**src/rtl/screen_scanout.sv**
```systemverilog
// screen_scanout: 32x32 1-bit frame capture into a shadow register and
// row-by-row serial refresh of a shift-register LED matrix.
module screen_scanout #(
  parameter int unsigned CLK_DIV     = 1,
  parameter int unsigned HOLD_CYCLES = 4
) (
  input  logic          clkin,
  input  logic          rst,
  input  logic [1023:0] frame_in,
  input  logic          frame_valid,
  output logic          frame_ready,
  output logic          frame_done,
  output logic          sclk,
  output logic          sdata,
  output logic          row_latch,
  output logic [4:0]    row_sel,
  output logic          blank
);

  localparam int unsigned DIV_W  = (CLK_DIV > 1) ? $clog2(CLK_DIV) : 1;
  localparam int unsigned HOLD_W = (HOLD_CYCLES > 1) ? $clog2(HOLD_CYCLES) : 1;
  localparam logic [DIV_W-1:0]  DIV_LAST  = DIV_W'(CLK_DIV - 1);
  localparam logic [HOLD_W-1:0] HOLD_LAST = HOLD_W'(HOLD_CYCLES - 1);

  typedef enum logic [2:0] {
    S_IDLE  = 3'd0,
    S_SHIFT = 3'd1,
    S_LATCH = 3'd2,
    S_HOLD  = 3'd3,
    S_WRAP  = 3'd4
  } state_e;

  state_e              state_q;
  logic [1023:0]       shadow_q;
  logic [4:0]          row_q;
  logic [4:0]          col_q;
  logic [DIV_W-1:0]    div_q;
  logic [HOLD_W-1:0]   hold_q;
  logic                frame_ready_q;
  logic                frame_done_q;
  logic                sclk_q;
  logic                sdata_q;
  logic                row_latch_q;
  logic [4:0]          row_sel_q;
  logic                blank_q;

  logic                accept;
  logic [4:0]          row_inc;
  logic [4:0]          col_dec;

  // Handshake and counter neighbours used by the sequencer.
  assign accept  = frame_valid & frame_ready_q;
  assign row_inc = row_q + 5'd1;
  assign col_dec = col_q - 5'd1;

  // Scan sequencer: state, counters, shadow frame and all registered outputs.
  always_ff @(posedge clkin or posedge rst) begin
    if (rst) begin
      state_q       <= S_IDLE;
      shadow_q      <= '0;
      row_q         <= 5'd0;
      col_q         <= 5'd0;
      div_q         <= '0;
      hold_q        <= '0;
      frame_ready_q <= 1'b1;
      frame_done_q  <= 1'b0;
      sclk_q        <= 1'b0;
      sdata_q       <= 1'b0;
      row_latch_q   <= 1'b0;
      row_sel_q     <= 5'd0;
      blank_q       <= 1'b1;
    end else begin
      frame_done_q <= 1'b0;
      row_latch_q  <= 1'b0;
      case (state_q)
        S_IDLE: begin
          if (accept) begin
            shadow_q      <= frame_in;
            sdata_q       <= frame_in[31];
            row_q         <= 5'd0;
            col_q         <= 5'd31;
            div_q         <= '0;
            sclk_q        <= 1'b0;
            frame_ready_q <= 1'b0;
            state_q       <= S_SHIFT;
          end
        end
        S_SHIFT: begin
          if (div_q != DIV_LAST) begin
            div_q <= div_q + DIV_W'(1);
          end else begin
            div_q <= '0;
            if (!sclk_q) begin
              sclk_q <= 1'b1;
            end else if (col_q == 5'd0) begin
              sclk_q      <= 1'b0;
              row_latch_q <= 1'b1;
              state_q     <= S_LATCH;
            end else begin
              sclk_q  <= 1'b0;
              col_q   <= col_dec;
              sdata_q <= shadow_q[{row_q, col_dec}];
            end
          end
        end
        S_LATCH: begin
          blank_q   <= 1'b0;
          row_sel_q <= row_q;
          hold_q    <= '0;
          state_q   <= S_HOLD;
        end
        S_HOLD: begin
          if (hold_q != HOLD_LAST) begin
            hold_q <= hold_q + HOLD_W'(1);
          end else if (row_q == 5'd31) begin
            blank_q       <= 1'b1;
            frame_done_q  <= 1'b1;
            frame_ready_q <= 1'b1;
            state_q       <= S_WRAP;
          end else begin
            blank_q <= 1'b1;
            row_q   <= row_inc;
            col_q   <= 5'd31;
            div_q   <= '0;
            sdata_q <= shadow_q[{row_inc, 5'd31}];
            state_q <= S_SHIFT;
          end
        end
        S_WRAP: begin
          // A frame offered here replaces the shadow before the next scan.
          if (accept) begin
            shadow_q <= frame_in;
            sdata_q  <= frame_in[31];
          end else begin
            sdata_q  <= shadow_q[31];
          end
          row_q         <= 5'd0;
          col_q         <= 5'd31;
          div_q         <= '0;
          sclk_q        <= 1'b0;
          frame_ready_q <= 1'b0;
          state_q       <= S_SHIFT;
        end
        default: begin
          state_q       <= S_IDLE;
          frame_ready_q <= 1'b1;
          blank_q       <= 1'b1;
          sclk_q        <= 1'b0;
        end
      endcase
    end
  end

  assign frame_ready = frame_ready_q;
  assign frame_done  = frame_done_q;
  assign sclk        = sclk_q;
  assign sdata       = sdata_q;
  assign row_latch   = row_latch_q;
  assign row_sel     = row_sel_q;
  assign blank       = blank_q;

endmodule

```
**config.mk**
```make
export PLATFORM = asap7
export DESIGN_NAME = screen_scanout
export DESIGN_NICKNAME = d
export VERILOG_FILES = /design/src/rtl/screen_scanout.sv
export SDC_FILE = /design/constraint.sdc
export NUM_CORES = 2
export LEC_CHECK = 0
export BUFFER_PORTS_ARGS = -buffer_cell BUFx2_ASAP7_75t_R
export CAP_MARGIN = 5
export CORE_MARGIN = 1.2
export CORE_UTILIZATION = 45
export CORNER = BC
export DETAILED_ROUTE_END_ITERATION = 8
export GPL_TIMING_DRIVEN = 0
export MAX_ROUTING_LAYER = M5
export PLACE_DENSITY = 0.73
export RECOVER_POWER = 100
export SETUP_SLACK_MARGIN = 2.0
export SYNTH_ARGS = -nofsm -noshare
export SYNTH_HDL_FRONTEND = slang
export SYNTH_SLANG_ARGS = --single-unit
```
**constraint.sdc**
```tcl
# times in ps, capacitances in fF
create_clock -name clkin -period 3280 [get_ports clkin]
set_input_delay 164 -clock clkin [delete_from_list [all_inputs] [get_ports clkin]]
set_output_delay 164 -clock clkin [all_outputs]
set_load 5 [all_outputs]
```
==> qor.csv <==
metric;value;unit
grt_max_degree;61;
crit_start;rst;
p_leak;0.6334;uW
cp.depth;7;
powerDensity;858.3;nW/um2
firstDrtPassIters;5;
hp-class;reg -> reg;
synth-seq-cells;1050;
clock_sinks;1050;
yosysSeqAreaShare;49.02;%
crit_path_max_incr_delay;92;ps
grt_pass1_vias;58160;
r2r_slack;2833;ps
synth_top_area_share;49.02;%
die_y;44.88;um
hp-start;shadow_q[464];
synthFlopType;DFFASRHQNx1;
async_reset_ff_share;100.0;%
cts_tree;built;
reg2reg_to;sdata;
layout.nets;8897;
dp_hpwl;25410;um
num_antenna_cells;0;
die_x;44.88;um
routedWlPerCell;3.943;um
ioPinCount;1038;
critPathTopFamily;buffers and inverters;
area.sequential;398.0;um2
netlist_area;811.9;um2
drive_above_1_share;40.86;%
synth_most_common_cell;NAND2x1;
required;3386;ps
grt_usage;24.39;%
vias_per_cell;8.335;
rows;156;
routed_wl;32750;um
flow.area_growth_from_synthesis;19.49;%
slowest_stage;BUFx2;
finClkSkew;11.92;ps
synth.largest_area_cell;DFFASRHQNx1;
maxSlewViolCount;0;
cts.htree.levels;2;
drc_errors;0;
ir_worst_vdd;780.0;uV
cp_common_cell;BUFx2;
status;completed;
clk_latency;91;ps
worst_hold_slack;47.79;ps
gr-total-overflow;0;
critical_path_buf_inv_count;7;
ys_top_cells_by_count;NAND2x1 (1527), DFFASRHQNx1 (1050), OA21x2 (1050);
port_buffers;1037;
r2r_start;col_q[2];
worstRegToRegCells;12;
cts_buffer_depth;3;
whs_path_depth;2;
finalCritPeriodShare;21.16;%
setup_violations;0;
synth_cell_types;39;
end_kind;async pin;
multiInputGateArea;357.3;um2
final_cells;8305;
netlist_top_cells_area;DFFASRHQNx1 (49%), NAND2x1 (16%), OA21x2 (13%);
synth_warnings;1;
fp.dieArea;2014;um2
via_count;69230;
path_max_fanout;60;
numCtsBuffers;56;
syn_inst;5706;
cts_setup_buffers;0;
grt_first_pass_wirelength;43350;um
dp_slack;2876;ps
max_clock_freq;1441;MHz
design_area;970.2;um2
cp.arrival;800;ps
start_util;45.47;%
drt_iter0_drc;2099;
dp.cells;8203;
path_cells;BUFx2 -> INVx1 -> BUFx2 -> BUFx2 -> BUFx2 -> BUFx2 -> BUFx2;
place_congestion;0.7053;
fp.coreArea;1785;um2
final.min_clock_period;693.9;ps
dpl-instance-area;951.2;um2
hold_viol;0;
cts-root-buf;BUFx8;
maxCapViolations;0;
cts-hold-fix-buffers;0;
tightest_slew;243.9;ps
syn_area_per_cell;0.1423;um2
worst-setup-path-type;in -> async;
min_to;shadow_q[464];
rsz0062_at_grt;false;
startpoint_type;input pin;
ctsResizeCount;0;
clk_pin_slew;16;ps
setup_ws;2586;ps
slew_headroom;23.78;%
fillers;9501;
drtAntennaViolNets;0;
## logic make-up after synthesis
group	count (synthesis)	share of synthesized area [%]
flops	1050	49.02
other cells	1	0.005387
compound gates	1707	22.47
buf+inv	967	6.959
simple gates	1973	21.38
xor+xnor	8	0.1598
## layer usage
layer,routed length (um),GRT usage (%),part of all wire (%)
M7,0,-,0
M2,9975,42.57,30
M6,0,-,0
M5,1620,5.133,4.9
M4,5770,7.048,18
M3,15380,37.48,47
## metrics by stage
| stage | util (%) | total power [uW] | TNS (ps) |
|---|---|---|---|
| after global routing | 54.34 | 846.3 | 0 |
| final | 54.34 | 832.7 | 0 |
| after detailed placement | 53.28 | 477.6 | 0 |
| after CTS | 54.62 | 831.4 | 0 |
| after floorplan | - | 509.0 | 0 |
| after global placement | 52.92 | 571.4 | -822.0 |
## placed cells by master (no fill, tap or decap), drive strengths merged, types with 5 or more instances in the layout
cell and n:
OR4 24, AOI21 7, AND4 18, OA21 1050
AO21 88, NAND2 1527, AND3 79, AO32 14
AO33 16, AND2 37, CKINVDC 5, DFFASRHQN 1050
TIEHI 1050, OA211 496, BUF 1585, OR3 260
XNOR2 7, AO221 8, OR2 8, INV 536
NOR2 15, OAI21 13
## worst max-delay path by stage
| stage | endpoint | slack, ps |
|---|---|---|
| after floorplan | blank | 418 |
| after global placement | frame_ready | -424 |
| after detailed placement | sdata | 2876 |
| after CTS | sdata | 2875 |
| after global routing | shadow_q[866] | 2582 |
| final | shadow_q[879] | 2586 |
## final cells by class
| class | instances | area share (%) |
|---|---|---|
| plain buffers | 454 | 3.503 |
| tie cells | 1050 | 4.734 |
| clock inverters | 28 | 0.3847 |
| clock buffers | 74 | 2.089 |
| inverters | 513 | 2.314 |
| flip-flops and latches | 1050 | 41.03 |
| multi-input cells | 3688 | 36.83 |
| well taps | 391 | 1.175 |
| repair buffers | 1057 | 7.942 |
## flip-flops by register name (all words and copies together) (netlist names), 2 cells and up
| name | count |
|---|---|
| col_q | 5 |
| state_q | 3 |
| hold_q | 2 |
| row_sel | 5 |
| row_q | 5 |
| shadow_q | 1024 |
## worst min-delay path: stages, from the launching register on
cell and delay [ps]:
DFFASRHQNx1 42, NAND2x1 7, OA21x2 12
## report_power, final
group / internal [uW] / switching, uW / total [uW]
combinational: 21.5 / 33.9 / 55.8
clock: 181 / 185 / 366
sequential: 411 / 0 / 411
total: 613 / 219 / 833
Note: power is estimated with default switching activity, not from simulation.
